[config.mk]
export PLATFORM = asap7
export DESIGN_NAME = prog_loader_flat
export DESIGN_NICKNAME = d
export VERILOG_FILES = /design/src/rtl/prog_loader_pkg.sv /design/src/rtl/prog_loader_if.sv /design/src/rtl/prog_loader_uart_rx.sv /design/src/rtl/prog_loader.sv /design/src/flat_wrapper.sv
export SDC_FILE = /design/constraint.sdc
export NUM_CORES = 1
export LEC_CHECK = 0
export BUFFER_PORTS_ARGS = -buffer_cell BUFx2_ASAP7_75t_R
export CAP_MARGIN = 20
export CORE_AREA = 1 1 15.7 12.3
export CORNER = TC
export CTS_CLUSTER_DIAMETER = 10
export DETAILED_ROUTE_END_ITERATION = 6
export DIE_AREA = 0 0 16.7 13.3
export HOLD_SLACK_MARGIN = 15.0
export PLACE_DENSITY = 0.86
export RECOVER_POWER = 100
export SLEW_MARGIN = 15
export SYNTH_ARGS = -nofsm -noshare
export SYNTH_HDL_FRONTEND = slang
export SYNTH_SLANG_ARGS = --single-unit
export TNS_END_PERCENT = 20
[constraint.sdc]
# times in ps, capacitances in fF
create_clock -name i_clk -period 500 [get_ports i_clk]
set_input_delay 75 -clock i_clk [delete_from_list [all_inputs] [get_ports i_clk]]
set_output_delay 75 -clock i_clk [all_outputs]
set_load 3 [all_outputs]
[src/rtl/prog_loader_pkg.sv]
// Shared constants and types for the program loader and the program-memory fetch side.
package prog_loader_pkg;

  localparam int unsigned PROG_ADDR_W = 12;
  localparam int unsigned PROG_DATA_W = 8;
  localparam logic [7:0]  SYNC_BYTE   = 8'hA5;

  typedef enum logic [2:0] {
    LD_IDLE,
    LD_LEN_HI,
    LD_LEN_LO,
    LD_DATA,
    LD_CSUM
  } ld_state_e;

  typedef enum logic [1:0] {
    RX_IDLE,
    RX_START,
    RX_DATA,
    RX_STOP
  } rx_state_e;

  function automatic int unsigned baud_div(input int unsigned freq, input int unsigned baud);
    return freq / baud;
  endfunction

endpackage

[src/rtl/prog_loader_if.sv]
// Program memory write port: driven by the loader, consumed by the RAM.
interface prog_loader_if;
  import prog_loader_pkg::*;

  logic                   we;
  logic [PROG_ADDR_W-1:0] addr;
  logic [PROG_DATA_W-1:0] din;

  modport master (output we, addr, din);
  modport slave  (input  we, addr, din);

endinterface

[src/rtl/prog_loader_uart_rx.sv]
// 8N1 UART receiver: input synchroniser, mid-bit sampling, one-cycle valid / framing-error pulses.
module uart_rx
  import prog_loader_pkg::*;
#(
  parameter int unsigned FREQ = 27_000_000,
  parameter int unsigned BAUD = 115_200
) (
  input  logic       i_clk,
  input  logic       i_rst_n,
  input  logic       i_rx,
  output logic       o_valid,
  output logic [7:0] o_data,
  output logic       o_frame_err
);

  localparam int unsigned DIV  = baud_div(FREQ, BAUD);
  localparam int unsigned CW   = $clog2(DIV);
  localparam logic [CW-1:0] LAST = CW'(DIV - 1);
  localparam logic [CW-1:0] HALF = CW'((DIV - 1) / 2);

  logic [1:0]    sync_q;
  logic          prev_q;
  logic          rx_s;
  rx_state_e     state_q, state_d;
  logic [CW-1:0] cnt_q, cnt_d;
  logic [2:0]    bit_q, bit_d;
  logic [7:0]    shift_q, shift_d;
  logic          valid_q, valid_d;
  logic          ferr_q, ferr_d;

  assign rx_s = sync_q[1];

  // Synchroniser and edge history reset to the idle-high line level.
  always_ff @(posedge i_clk or negedge i_rst_n) begin
    if (!i_rst_n) begin
      sync_q <= '1;
      prev_q <= 1'b1;
    end else begin
      sync_q <= {sync_q[0], i_rx};
      prev_q <= sync_q[1];
    end
  end

  always_ff @(posedge i_clk or negedge i_rst_n) begin
    if (!i_rst_n) begin
      state_q <= RX_IDLE;
      cnt_q   <= '0;
      bit_q   <= '0;
      shift_q <= '0;
      valid_q <= 1'b0;
      ferr_q  <= 1'b0;
    end else begin
      state_q <= state_d;
      cnt_q   <= cnt_d;
      bit_q   <= bit_d;
      shift_q <= shift_d;
      valid_q <= valid_d;
      ferr_q  <= ferr_d;
    end
  end

  always_comb begin
    state_d = state_q;
    cnt_d   = cnt_q;
    bit_d   = bit_q;
    shift_d = shift_q;
    valid_d = 1'b0;
    ferr_d  = 1'b0;
    case (state_q)
      RX_IDLE: begin
        if (prev_q && !rx_s) begin
          state_d = RX_START;
          cnt_d   = '0;
        end
      end
      RX_START: begin
        // Half a bit in: a high line means the falling edge was a glitch.
        if (cnt_q == HALF) begin
          cnt_d   = '0;
          bit_d   = '0;
          state_d = rx_s ? RX_IDLE : RX_DATA;
        end else begin
          cnt_d = cnt_q + 1'b1;
        end
      end
      RX_DATA: begin
        if (cnt_q == LAST) begin
          cnt_d   = '0;
          shift_d = {rx_s, shift_q[7:1]};
          if (bit_q == 3'd7) begin
            state_d = RX_STOP;
          end else begin
            bit_d = bit_q + 1'b1;
          end
        end else begin
          cnt_d = cnt_q + 1'b1;
        end
      end
      RX_STOP: begin
        if (cnt_q == LAST) begin
          cnt_d   = '0;
          state_d = RX_IDLE;
          valid_d = rx_s;
          ferr_d  = !rx_s;
        end else begin
          cnt_d = cnt_q + 1'b1;
        end
      end
      default: state_d = RX_IDLE;
    endcase
  end

  assign o_valid     = valid_q;
  assign o_data      = shift_q;
  assign o_frame_err = ferr_q;

endmodule

[src/rtl/prog_loader.sv]
// Receives a framed program image over UART (A5, LEN_HI, LEN_LO, data, CSUM) and writes it into program RAM.
module prog_loader
  import prog_loader_pkg::*;
#(
  parameter int unsigned FREQ       = 27_000_000,
  parameter int unsigned BAUD       = 115_200,
  parameter int unsigned TIMEOUT_MS = 10
) (
  input  logic                   i_clk,
  input  logic                   i_rst_n,
  input  logic                   i_rx,
  prog_loader_if.master          o_mem,
  output logic                   o_busy,
  output logic                   o_done,
  output logic                   o_error,
  output logic [PROG_ADDR_W-1:0] o_count
);

  localparam int unsigned TMO_CYC = TIMEOUT_MS * FREQ / 1000;
  localparam int unsigned TW      = $clog2(TMO_CYC + 1);

  logic       rx_valid;
  logic [7:0] rx_data;
  logic       rx_ferr;

  uart_rx #(.FREQ(FREQ), .BAUD(BAUD)) u_rx (
    .i_clk      (i_clk),
    .i_rst_n    (i_rst_n),
    .i_rx       (i_rx),
    .o_valid    (rx_valid),
    .o_data     (rx_data),
    .o_frame_err(rx_ferr)
  );

  ld_state_e              state_q, state_d;
  logic [PROG_ADDR_W-1:0] len_q, len_d;
  logic [PROG_ADDR_W-1:0] idx_q, idx_d;
  logic [PROG_DATA_W-1:0] sum_q, sum_d;
  logic [PROG_ADDR_W-1:0] count_q, count_d;
  logic                   busy_q, busy_d;
  logic                   done_q, done_d;
  logic                   err_q, err_d;
  logic                   we_q, we_d;
  logic [PROG_ADDR_W-1:0] addr_q, addr_d;
  logic [PROG_DATA_W-1:0] din_q, din_d;
  logic [TW-1:0]          tmo_q, tmo_d;
  logic                   tmo_hit;
  logic [PROG_ADDR_W-1:0] len_lo_val;

  assign tmo_hit    = (tmo_q == TW'(TMO_CYC));
  assign len_lo_val = {len_q[11:8], rx_data};

  always_ff @(posedge i_clk or negedge i_rst_n) begin
    if (!i_rst_n) begin
      state_q <= LD_IDLE;
      len_q   <= '0;
      idx_q   <= '0;
      sum_q   <= '0;
      count_q <= '0;
      busy_q  <= 1'b0;
      done_q  <= 1'b0;
      err_q   <= 1'b0;
      we_q    <= 1'b0;
      addr_q  <= '0;
      din_q   <= '0;
      tmo_q   <= '0;
    end else begin
      state_q <= state_d;
      len_q   <= len_d;
      idx_q   <= idx_d;
      sum_q   <= sum_d;
      count_q <= count_d;
      busy_q  <= busy_d;
      done_q  <= done_d;
      err_q   <= err_d;
      we_q    <= we_d;
      addr_q  <= addr_d;
      din_q   <= din_d;
      tmo_q   <= tmo_d;
    end
  end

  always_comb begin
    state_d = state_q;
    len_d   = len_q;
    idx_d   = idx_q;
    sum_d   = sum_q;
    count_d = count_q;
    busy_d  = busy_q;
    done_d  = 1'b0;
    err_d   = err_q;
    we_d    = 1'b0;
    addr_d  = addr_q;
    din_d   = din_q;

    // Gap counter saturates at the limit; any received byte restarts it.
    if (state_q == LD_IDLE || rx_valid) begin
      tmo_d = '0;
    end else if (!tmo_hit) begin
      tmo_d = tmo_q + 1'b1;
    end else begin
      tmo_d = tmo_q;
    end

    if (state_q != LD_IDLE && (rx_ferr || (tmo_hit && !rx_valid))) begin
      err_d   = 1'b1;
      busy_d  = 1'b0;
      state_d = LD_IDLE;
    end else begin
      case (state_q)
        LD_IDLE: begin
          if (rx_valid && rx_data == SYNC_BYTE) begin
            busy_d  = 1'b1;
            err_d   = 1'b0;
            count_d = '0;
            sum_d   = '0;
            state_d = LD_LEN_HI;
          end
        end
        LD_LEN_HI: begin
          if (rx_valid) begin
            if (rx_data[7:4] != 4'h0) begin
              err_d   = 1'b1;
              busy_d  = 1'b0;
              state_d = LD_IDLE;
            end else begin
              len_d   = {rx_data[3:0], 8'h00};
              state_d = LD_LEN_LO;
            end
          end
        end
        LD_LEN_LO: begin
          if (rx_valid) begin
            len_d   = len_lo_val;
            idx_d   = '0;
            state_d = (len_lo_val == '0) ? LD_CSUM : LD_DATA;
          end
        end
        LD_DATA: begin
          if (rx_valid) begin
            we_d    = 1'b1;
            addr_d  = idx_q;
            din_d   = rx_data;
            idx_d   = idx_q + 1'b1;
            count_d = count_q + 1'b1;
            sum_d   = sum_q + rx_data;
            if (idx_q == len_q - 1'b1) begin
              state_d = LD_CSUM;
            end
          end
        end
        LD_CSUM: begin
          if (rx_valid) begin
            if (rx_data == sum_q) begin
              done_d = 1'b1;
            end else begin
              err_d = 1'b1;
            end
            busy_d  = 1'b0;
            state_d = LD_IDLE;
          end
        end
        default: state_d = LD_IDLE;
      endcase
    end
  end

  assign o_mem.we   = we_q;
  assign o_mem.addr = addr_q;
  assign o_mem.din  = din_q;
  assign o_busy     = busy_q;
  assign o_done     = done_q;
  assign o_error    = err_q;
  assign o_count    = count_q;

endmodule

[src/flat_wrapper.sv]
// flat-port wrapper written by rule: the top's interface ports become plain ports
module prog_loader_flat import prog_loader_pkg::*;
#(
  parameter int unsigned FREQ       = 27_000_000,
  parameter int unsigned BAUD       = 115_200,
  parameter int unsigned TIMEOUT_MS = 10
)
  (i_clk, i_rst_n, i_rx, o_busy, o_done, o_error, o_count, o_mem_we, o_mem_addr, o_mem_din);
  prog_loader_if o_mem_i ();
  input  logic i_clk;
  input  logic i_rst_n;
  input  logic i_rx;
  output logic o_busy;
  output logic o_done;
  output logic o_error;
  output logic [PROG_ADDR_W-1:0] o_count;
  output wire logic [$bits(o_mem_i.we)-1:0] o_mem_we;
  output wire logic [$bits(o_mem_i.addr)-1:0] o_mem_addr;
  output wire logic [$bits(o_mem_i.din)-1:0] o_mem_din;
  assign o_mem_we = o_mem_i.we;
  assign o_mem_addr = o_mem_i.addr;
  assign o_mem_din = o_mem_i.din;
  prog_loader #(.FREQ(FREQ), .BAUD(BAUD), .TIMEOUT_MS(TIMEOUT_MS)) u_core (.i_clk(i_clk), .i_rst_n(i_rst_n), .i_rx(i_rx), .o_mem(o_mem_i), .o_busy(o_busy), .o_done(o_done), .o_error(o_error), .o_count(o_count));
endmodule
# Yosys cells after proc, flatten, opt, wreduce, memory -nomap -nowiden
# Index checks and enable logic that the tools add are counted.
[classes]
n_addsub = 7
n_mul = 0
div = 0
order_cmp = 0
n_eq_ne = 34
n_shift = 0
mux = 64
bitwise_logic = 3
n_reduce_logical = 30
[ops]
columns = ["op", "n"]
rows = [
  ["$mux W12", 6],
  ["$pmux W12 S2", 3],
  ["$mux W8", 6],
  ["$mux W19", 2],
  ["$mux W3", 11],
  ["$add A12 B1 Y12 const B", 2],
  ["$ne A2 B2 Y1 const B", 12],
  ["$pmux W8 S3", 1],
  ["$mux W1", 22],
  ["$reduce_and A5 Y1", 4],
  ["$add A19 B1 Y19 const B", 1],
  ["$eq A19 B19 Y1 const B", 1],
  ["$eq A8 B8 Y1 const B", 2],
  ["$pmux W8 S2", 1],
  ["$ne A3 B2 Y1 const B", 5],
  ["$pmux W3 S5", 1],
  ["$mux W2", 7],
  ["$eq A12 B12 Y1", 1],
  ["$logic_not A12 Y1", 1],
  ["$reduce_and A4 Y1", 3],
  ["$reduce_and A6 Y1", 2],
  ["$sub A12 B1 Y12 const B", 1],
  ["$add A8 B1 Y8 const B", 1],
  ["$add A8 B8 Y8", 1],
  ["other kinds (25)", 41],
]
[word_totals]
register_bits = 116
latch_bits = 0
mem_bits_rw = 0
rom_bits = 0
inputBits = 3
output_inout_bits = 36
word_cells = 159
n_memories = 0

# Depth between registers and ports, before layout
# Gate-level depths: netlist (run 1).
[logic_depth]
ltp_word = 6
depth_mapped = 11
ltp_nobuf = 10

# Hierarchy
# A second synthesis (run 1) with hierarchy kept.
[hier_totals]
cells_unflattened = 660
area_unflattened_um2 = 94.989
[by_module_without_submodules]
columns = ["mod", "n_inst", "cells_each", "area_per_inst_um2", "seq_area_each_um2"]
rows = [
  ["prog_loader", 1, 529, 75.597, 34.117],
  ["uart_rx", 1, 131, 19.391, 9.856],
]

# Worst setup path after synthesis (run 1)
# No wires, ideal clock.
[synth_timing]
kind = "reg2reg"
start = "reg u_core.tmo_q[0]"
end = "reg u_core.tmo_q[16]"
t_arrival_ps = 390.6
required_time_ps = 481.5
path_slack_ps = 90.9
stages_incl_launch_ff = 8
path_buffers = 0
cell_sequence = "DFFASRHQNx1 -> OR4x1 -> OR4x1 -> OR4x1 -> OR5x1 -> OR3x1 -> XOR2x2 -> AND2x4"
[synth_between]
elab_chain_len = 3
[synth_rtl]
columns = ["element", "line", "rtl"]
rows = [
  ["start: declaration", "prog_loader.sv:46", "logic [TW-1:0] tmo_q, tmo_d;"],
  ["start signal: assignment", "prog_loader.sv:79", "tmo_q <= tmo_d;"],
  ["$add A19 B1 Y19", "prog_loader.sv:100", "tmo_d = tmo_q + 1'b1;"],
  ["$mux W19", "prog_loader.sv:99", "end else if (!tmo_hit) begin"],
  ["$mux W19", "prog_loader.sv:97", "if (state_q == LD_IDLE || rx_valid) begin"],
]
# Several ways; a longest one is shown, not always the timed one. The select of a mux whose other input is x is not followed.
# A chain may end at the register's enable or synchronous reset.

# Worst setup path in the final report (run 1)
# Same ends and word-level chain as after synthesis.

==> results of run 1 <==
## worst max-delay path, stage by stage (launching register included)
cell         delay (ps)
DFFASRHQNx1          79
OR4x1                59
OR4x1                57
OR4x1                56
OR5x1                62
OR3x1                43
XOR2x2               39
AND2x4               18
## per-layer routing
metal	GRT usage [%]	up-vias	wire [um]
M7	0	-	0
M6	0	0	0
M5	2.76	0	38
M4	3.54	63	195
M3	19.8	476	892
M2	21.7	3675	595
M1	-	2396	-
## cells in the mapped netlist (9+ instances only)
cell         instances  area (um2)
NAND2x1             50        4.37
AND5x1               9        1.05
OR4x1               21        2.14
OA21x2              38        3.88
OAI21x1             29        3.38
XNOR2x2             13        2.08
DFFASRHQNx1        116        44.0
INVx1               73        3.19
AND3x1              43        3.76
OR2x2               18        1.57
AO32x1               9        1.05
NOR2x1              24        2.10
AO21x1              28        2.45
AOI21x1             11        1.28
AND2x2              21        1.84
XOR2x2              21        3.37
OAI22x1             13        1.90
OR3x1               33        2.89
BUFx2               42        3.06
## metrics by stage
| step | hold WS [ps] | utilization [%] | cell area [um2] | setup WS (ps) |
|---|---|---|---|---|
| after floorplan | 46.6 | - | 100 | 90.9 |
| after global placement | 47.6 | 63.8 | 103 | 80.8 |
| after detailed placement | 47.6 | 63.8 | 103 | 73.0 |
| after CTS | 23.5 | 67.0 | 109 | 68.8 |
| after global routing | 19.7 | 66.9 | 108 | 58.5 |
| final | 25.5 | 66.9 | 108 | 66.6 |
## power groups by stage
| stage | clock network [uW] | logic [uW] | registers (uW) |
|---|---|---|---|
| after CTS | 301 | 61.6 | 184 |
| after global routing | 312 | 64.8 | 185 |
| after floorplan | 0 | 65.4 | 176 |
| after global placement | 0 | 59.3 | 187 |
| final | 299 | 61.6 | 184 |
| after detailed placement | 0 | 61.3 | 188 |
## placed cells by master, fill, tap and decap left out, drive strengths merged, types with 2 or more instances in the layout
| cell type | instances |
|---|---|
| TIEHI | 116 |
| AO221 | 2 |
| XOR2 | 21 |
| OAI22 | 13 |
| AND3 | 44 |
| OR5 | 5 |
| NAND3 | 4 |
| FA | 3 |
| OR3 | 33 |
| AND2 | 22 |
| XNOR2 | 13 |
| OAI21 | 29 |
| AO32 | 9 |
| OA211 | 2 |
| NOR3 | 2 |
| NOR2 | 24 |
| NAND2 | 50 |
| AO21 | 28 |
| OA21 | 38 |
| AOI211 | 5 |
| OR2 | 18 |
| AND4 | 8 |
| INV | 83 |
| MAJ | 6 |
| DFFASRHQN | 116 |
| AND5 | 9 |
| OR4 | 21 |
| BUF | 72 |
| AOI21 | 11 |
## final timing paths
path                                    endpoint  cells after the start             startpoint  slack [ps]
max                             u_core.tmo_q[16]                      7        u_core.tmo_q[0]          67
min reg2reg                u_core.u_rx.sync_q[1]                      1  u_core.u_rx.sync_q[0]          44
min                        u_core.u_rx.sync_q[0]                      3                   i_rx          26
max in group asynchronous  u_core.o_mem.addr[10]                      2                i_rst_n         272
max reg2reg                     u_core.tmo_q[16]                      7        u_core.tmo_q[0]          67
min in group asynchronous   u_core.u_rx.cnt_q[5]                      1                i_rst_n          35
## cell families (layout without fill, tap and decap cells)
group / count (synthesis) / after routing
AND/OR/NAND/NOR: 240 / 240
other: 1 / 116
adder cells (fa/ha/maj): 9 / 9
XOR/XNOR: 34 / 34
buffers and inverters: 115 / 155
AO/OA/AOI/OAI: 140 / 140
flip-flops: 116 / 116
## sequential cells by signal, summed over array words and instances, names as in the netlist, 2 cells and up
| signal | cells |
|---|---|
| u_core.o_count | 12 |
| u_core.len_q | 12 |
| u_core.o_mem.addr | 12 |
| u_core.tmo_q | 19 |
| u_core.u_rx.sync_q | 2 |
| u_core.o_mem.din | 8 |
| u_core.u_rx.o_data | 8 |
| u_core.u_rx.state_q | 2 |
| u_core.idx_q | 12 |
| u_core.u_rx.bit_q | 3 |
| u_core.state_q | 3 |
| u_core.u_rx.cnt_q | 8 |
| u_core.sum_q | 8 |
## layout make-up
type                            count  area, um2
Multi-Input combinational cell    423       45.0
Fill cell                         754       53.6
Inverter                           73       3.19
Tie cell                          116       5.07
Timing Repair Buffer               50       3.72
Sequential cell                   116       44.0
Clock inverter                     10      0.860
Tap cell                           82       2.39
Clock buffer                       22       4.13
## timing repair
item / 4_1_cts / 5_1_grt
hold endpoints to repair: 1 / 0
hold buffers: 2 / 0
setup buffers: 0 / 0
==> flow_summary.yaml, run 1 <==
sta:
  hold_viol: 0
  setup_tns_ps: 0
  fin_crit_ps: 433
  worst_pin_slew_ps: 372
  timing.fmax_mhz: 2310
  fin_crit_sh_pct: 86.7
  rsz0062_at_grt: "no"
  slew_violations: 72
  slew_headroom_pct: -16.3
  setup_viol: 0
  worst_clock_skew_ps: 6.47
clock_tree:
  cts-resized-gates: 0
  clk_root_buffer_cell: "BUFx4"
  htreeDepth: 4
  clock_latency_ps: 85
  cts_sinks: 116
  cts_buffer_depth: 2
  cts.clk_slew.worst_paths_ps: 14
  cts_tree: "done"
  numCtsBuffers: 17
routing:
  postRouteAntennaNets: 0
  routed_via_density: 7.41
  drc_errors: 0
  vias: 6610
  drt-initial-drc-count: 213
  wirelength_um: 1720
  wire_per_inst_um: 1.93
  firstDrtPassIters: 4
floorplan:
  chipWidth_um: 16.7
  row_count: 41
  num_io_pins: 39
  start_util_pct: 58.8
  dieArea_um2: 222
  dieHeight_um: 13.3
  fp.coreArea_um2: 162
logic_synthesis:
  synthArstFlopShare_pct: 100
  synthDistinctLibCells: 34
  yosysWarnings: 1
  synthXorXnorAreaFrac_pct: 5.72
  synth_compound_area_share_pct: 16.6
  ys_ff_latch: 116
  avgSynthCellArea_um2: 0.146
  synth_comb_area_leader: "simple AND/OR/NAND/NOR gates"
  synthFlopType: "DFFASRHQNx1"
  synth_area_um2: 95.3
  yosysSeqAreaShare_pct: 46.1
  netlist_instances: 655
  synthAdderAreaFrac_pct: 1.47
  synthSimpleGateAreaFrac_pct: 23.4
grt:
  track_usage_pct: 9.73
  grt_overflow_total: 0
  grt_pass1_vias: 5949
  grt_pass1_wl_um: 2840
  grt_max_degree: 72
power:
  comb_power_share_pct: 11.3
  power_uw: 545
  p_int_uw: 368
  p_leak_uw: 0.0871
  peakVddDrop_v: 0.00251
  powerDensity_nw_per_um2: 5030
  clockPowerShare_pct: 54.9
  switchingPower_uw: 177
  pwr-share-seq_pct: 33.8
  sw_frac_of_total_pct: 32.4
place:
  dpl.hpwl_um: 1210
  place_congestion: 0.586
  portBuffers: 38
  place_inst: 858
cells_and_area:
  nets: 803
  syn_to_final_growth_pct: 13.7
  drive_above_1_share_pct: 25.2
  layoutNonFillerInstCount: 892
  antenna_cells: 0
worst_setup_path:
  arrival_ps: 497
  path_max_fanout: 6
  critical_path_class: "reg -> reg"
  cp.required_ps: 564
  end_kind: "flip-flop"
  startpoint_type: "flip-flop"
min_path:
  min_path_type: "in -> reg"
flow_run:
  cap_violations: 0
run_status:
  status: "finished, violations left"
  failed_checks: "slew limit"
No activity file was read; power rests on OpenSTA's default activity.
==> inputs of run 2 (changes only) <==
--- a/config.mk
+++ b/config.mk
@@ -7,13 +7,13 @@
 export LEC_CHECK = 0
 export BUFFER_PORTS_ARGS = -buffer_cell BUFx2_ASAP7_75t_R
 export CAP_MARGIN = 20
-export CORE_AREA = 1 1 15.7 12.3
+export CORE_AREA = 1 1 17.4 11.1
 export CORNER = TC
 export CTS_CLUSTER_DIAMETER = 10
 export DETAILED_ROUTE_END_ITERATION = 6
-export DIE_AREA = 0 0 16.7 13.3
+export DIE_AREA = 0 0 18.4 12.1
 export HOLD_SLACK_MARGIN = 15.0
-export PLACE_DENSITY = 0.86
+export PLACE_DENSITY = 0.87
 export RECOVER_POWER = 100
 export SLEW_MARGIN = 15
 export SYNTH_ARGS = -nofsm -noshare
==> flow_summary.yaml, run 2 (synthesis results as in run 1) <==
routing:
  drt-m2-wl_um: 631
  wire_per_inst_um: 2.01
  drt-initial-drc-count: 168
  m4WireLength_um: 200
  postRouteAntennaNets: 0
  firstDrtPassIters: 4
  drc_errors: 0
  route.m3.wl_um: 906
  wirelength_um: 1780
  vias: 6628
  routed_via_density: 7.47
power:
  power_uw: 565
  powerDensity_nw_per_um2: 5190
  p_leak_uw: 0.0884
  peakVddDrop_v: 0.00266
sta:
  hold_viol: 0
  fin_crit_sh_pct: 88.5
  timing.fmax_mhz: 2260
  setup_tns_ps: 0
  slew_violations: 12
  fin_crit_ps: 442
  worst_clock_skew_ps: 6.26
  setup_viol: 0
  rsz0062_at_grt: "no"
  post-route-worst-setup-slack_ps: 57.6
  worst_pin_slew_ps: 322
  slew_headroom_pct: -0.585
worst_setup_path:
  max_stage_delay_ps: 66
  critical_path_class: "reg -> reg"
  path_cells: "BUFx2 > INVx1 > NAND2x1 > BUFx2 > INVx1 > BUFx2 > NAND2x1 > OA21x2"
  cp-startpoint: "u_core.state_q[0]"
  rrSetupSlack_ps: 58
  cp.required_ps: 563
  end_kind: "flip-flop"
  r2r_cells: 8
  path_max_fanout: 32
  cp_top_family: "buffers and inverters"
  r2r-start: "u_core.state_q[0]"
  path_buf_inv: 5
  path_common_cell: "BUFx2"
  arrival_ps: 505
  slowest_stage: "INVx1"
  reg2reg_to: "u_core.o_mem.addr[8]"
  startpoint_type: "flip-flop"
cells_and_area:
  top_register: "u_core.tmo_q"
  syn_to_final_growth_pct: 14.2
  largest_reg_flops: 19
  antenna_cells: 0
  nets: 807
  num-fill-cells: 795
  final_cell_mix: "116 x DFFASRHQNx1, 116 x TIEHIx1, 73 x INVx1"
  drive_above_1_share_pct: 25.5
grt:
  grt_pass1_wl_um: 2950
  grt_pass1_vias: 6066
  grt_overflow_total: 0
  track_usage_pct: 9.97
  grt_max_degree: 72
floorplan:
  start_util_pct: 58.3
  chipWidth_um: 18.4
  row_count: 37
  dieArea_um2: 223
  fp.coreArea_um2: 163
  dieHeight_um: 12.1
  num_io_pins: 39
run_status:
  status: "finished, violations left"
  failed_checks: "slew limit"
clock_tree:
  clk_root_buffer_cell: "BUFx4"
  numCtsBuffers: 17
  cts.clk_slew.worst_paths_ps: 15
  clock_latency_ps: 84
  cts_buffer_depth: 2
  cts_tree: "done"
  htreeDepth: 4
  cts-resized-gates: 0
  cts_sinks: 116
  cts_setup_buffers: 0
min_path:
  min_path_type: "in -> reg"
  worstHoldEndpoint: "u_core.u_rx.sync_q[0]"
  hold_path_startpoint: "i_rx"
  hold_depth: 3
place:
  dpl.hpwl_um: 1280
  portBuffers: 38
  place_congestion: 0.603
  place_ws_ps: 70.9
flow_run:
  cap_violations: 0
==> run 2: repair_timing <==
| item | 4_1_cts | 5_1_grt |
|---|---|---|
| hold buffers | 2 | 0 |
| endpoints found under the hold margin | 1 | 0 |
| setup endpoints to repair | 0 | 0 |
==> run 2: layout make-up <==
type | instances | area [um2] | share of cell area, %
timing repair buffer | 54 | 4.04 | 3.71
sequential | 116 | 44.0 | 40.4
multi-input combinational | 423 | 45.0 | 41.4
inverter | 73 | 3.19 | 2.93
tie | 116 | 5.07 | 4.66
tap | 74 | 2.16 | 1.98
clock inverter | 5 | 0.408 | 0.375
clock buffer | 26 | 4.96 | 4.55
==> run 2: per-stage QoR <==
stage / utilization (%) / area (um2) / hold slack (ps) / instances
4_1_cts: 66.7 / 109 / 25.7 / 887
3_5_place_dp: 63.3 / 104 / 47.1 / 854
3_3_place_gp: 63.3 / 104 / 47.0 / 854
5_1_grt: 66.6 / 109 / 23.3 / 887
2_1_floorplan: - / 100 / 46.6 / 770
6_report: 66.6 / 109 / 26.6 / 887
==> run 2: worst max path at each step <==
stage | cells past startpoint | to | slack (ps)
final | 8 | u_core.o_mem.addr[8] | 58
after global placement | 7 | u_core.tmo_q[16] | 81
after floorplan | 7 | u_core.tmo_q[16] | 91
after CTS | 7 | u_core.tmo_q[16] | 70
after global routing | 8 | u_core.o_mem.addr[0] | 41
after detailed placement | 7 | u_core.tmo_q[16] | 71
==> run 2: tightest hold or removal path, cell delays in order <==
cell   delay [ps]
BUFx2          15
BUFx2          17
BUFx2          17
==> run 2: layer usage <==
metal / track usage, % / vias up / share of wire (%)
M3: 20.1 / 466 / 51
M2: 23.4 / 3701 / 35
M1: - / 2403 / -
M4: 2.71 / 54 / 11
M7: 0.0513 / - / 0
M5: 2.51 / 2 / 2.0
M6: 0.276 / 2 / 0.28
==> run 2: power by group <==
part | leakage [uW] | internal (uW) | switching, uW
Combinational | 0.0641 | 23.5 | 37.5
Sequential | 0.0165 | 168 | 16.4
Clock | 0.00774 | 205 | 115
Total | 0.0884 | 396 | 169
==> inputs of run 3 (changes only) <==
--- a/config.mk
+++ b/config.mk
@@ -7,13 +7,13 @@
 export LEC_CHECK = 0
 export BUFFER_PORTS_ARGS = -buffer_cell BUFx2_ASAP7_75t_R
 export CAP_MARGIN = 20
-export CORE_AREA = 1 1 17.4 11.1
+export CORE_AREA = 1 1 18.1 11.5
 export CORNER = TC
 export CTS_CLUSTER_DIAMETER = 10
 export DETAILED_ROUTE_END_ITERATION = 6
-export DIE_AREA = 0 0 18.4 12.1
+export DIE_AREA = 0 0 19.1 12.5
 export HOLD_SLACK_MARGIN = 15.0
-export PLACE_DENSITY = 0.87
+export PLACE_DENSITY = 0.82
 export RECOVER_POWER = 100
 export SLEW_MARGIN = 15
 export SYNTH_ARGS = -nofsm -noshare
==> flow_summary.yaml, run 3 (synthesis results as in run 1) <==
run_status:
  status: "completed"
sta:
  rsz0062_at_grt: "no"
  fin_hold_ws_ps: 23.0
  setup_viol: 0
  slew_headroom_pct: 4.49
  hold_viol: 0
  timing.fmax_mhz: 2290
  fin_crit_sh_pct: 87.3
  setup_tns_ps: 0
  worst_pin_slew_ps: 306
  worst_clock_skew_ps: 9.68
  fin_crit_ps: 437
  slew_violations: 0
power:
  powerDensity_nw_per_um2: 5350
  p_leak_uw: 0.0890
  peakVddDrop_v: 0.00252
place:
  portBuffers: 38
  place_congestion: 0.564
  placed_cell_area_um2: 104
  dpl.hpwl_um: 1280
worst_setup_path:
  path_cells: "OR4x1 > OR4x1 > OR4x1 > OR5x1 > OR3x1 > XOR2x2 > AND2x4"
  max_stage_delay_ps: 81
  arrival_ps: 509
  cp.required_ps: 572
  r2r-start: "u_core.tmo_q[0]"
  r2r_cells: 7
  path_buf_inv: 0
  slowest_stage: "DFFASRHQNx1"
  reg2reg_to: "u_core.tmo_q[16]"
  cp_top_family: "simple AND/OR/NAND/NOR gates"
  rrSetupSlack_ps: 63
  startpoint_type: "flip-flop"
  end_kind: "flip-flop"
  path_max_fanout: 6
  critical_path_class: "reg -> reg"
  path_common_cell: "OR4x1"
routing:
  wirelength_um: 1780
  drc_errors: 0
  wire_per_inst_um: 1.99
  vias: 6631
  routed_via_density: 7.45
  firstDrtPassIters: 4
  drt-initial-drc-count: 199
  postRouteAntennaNets: 0
cells_and_area:
  fin_area_um2: 109
  final_cell_mix: "116 x DFFASRHQNx1, 116 x TIEHIx1, 73 x INVx1"
  nets: 807
  top_register: "u_core.tmo_q"
  drive_above_1_share_pct: 25.6
  num-fill-cells: 867
  antenna_cells: 0
  largest_reg_flops: 19
  syn_to_final_growth_pct: 14.6
grt:
  track_usage_pct: 9.44
  grt_pass1_vias: 6011
  grt_pass1_wl_um: 2890
  grt_max_degree: 63
  grt_overflow_total: 0
clock_tree:
  cts_buffer_depth: 2
  cts_sinks: 116
  numCtsBuffers: 17
  cts_tree: "done"
  cts.clk_slew.worst_paths_ps: 14
  clk_root_buffer_cell: "BUFx4"
  clock_latency_ps: 87
  htreeDepth: 4
floorplan:
  dieHeight_um: 12.5
  dieArea_um2: 239
  start_util_pct: 54.4
  num_io_pins: 39
  row_count: 38
  chipWidth_um: 19.1
  fp.coreArea_um2: 175
min_path:
  hold_path_startpoint: "i_rx"
  min_path_type: "in -> reg"
  worstHoldEndpoint: "u_core.u_rx.sync_q[0]"
  hold_depth: 3
flow_run:
  cap_violations: 0
==> run 3: cell types whose count changed in the layout (fill, tap and decap cells not counted) <==
cell	before	now
BUFx10	20	23
BUFx8	4	3
INVx5	0	1
INVx3	2	1
INVx4	3	1
BUFx2	48	49
==> run 3: power breakdown <==
part	leakage, uW	switching, uW	internal [uW]	total [uW]
Clock	0.00834	115	224	339
Sequential	0.0165	16.5	168	184
Combinational	0.0642	37.9	23.4	61.4
Total	0.0890	170	415	585
==> run 3: worst min-delay path, stage by stage <==
cell   delay [ps]
BUFx2          15
BUFx2          17
BUFx2          17
==> run 3: cell type report <==
class / count / area (um2) / area share (%)
Clock inverter: 3 / 0.262 / 0.240
Sequential cell: 116 / 44.0 / 40.2
Tie cell: 116 / 5.07 / 4.64
Timing Repair Buffer: 54 / 4.04 / 3.70
Tap cell: 76 / 2.22 / 2.03
Clock buffer: 29 / 5.47 / 5.00
Multi-Input combinational cell: 423 / 45.0 / 41.2
Inverter: 73 / 3.19 / 2.92
==> run 3: worst max path at each step <==
stage | start | to | depth (start not counted)
floorplan | u_core.tmo_q[0] | u_core.tmo_q[16] | 7
detailed placement | u_core.tmo_q[0] | u_core.tmo_q[16] | 7
global route | u_core.state_q[1] | u_core.o_count[7] | 8
finish | u_core.tmo_q[0] | u_core.tmo_q[16] | 7
CTS | u_core.tmo_q[0] | u_core.tmo_q[16] | 7
global placement | u_core.tmo_q[0] | u_core.tmo_q[16] | 7
==> run 3: repair_timing <==
item                      4_1_cts  5_1_grt
hold buffers                    2        0
setup buffers                   0        0
resized for setup               0        0
hold endpoints to repair        1        0
==> run 3: per-stage QoR <==
stage	setup WS [ps]	power, uW	util, %	std cells
floorplan	90.9	242	-	770
global placement	80.3	246	59.2	856
detailed placement	69.1	248	59.2	856
CTS	67.6	587	62.5	890
global route	50.9	604	62.4	890
finish	63.3	585	62.4	890
==> run 3: per-layer routing <==
metal	global-route usage [%]	wire, um	up-vias
M7	0	0	-
M2	21.7	670	3742
M1	-	-	2404
M6	0	2	0
M3	19.0	876	443
M4	3.27	190	40
M5	2.17	35	2
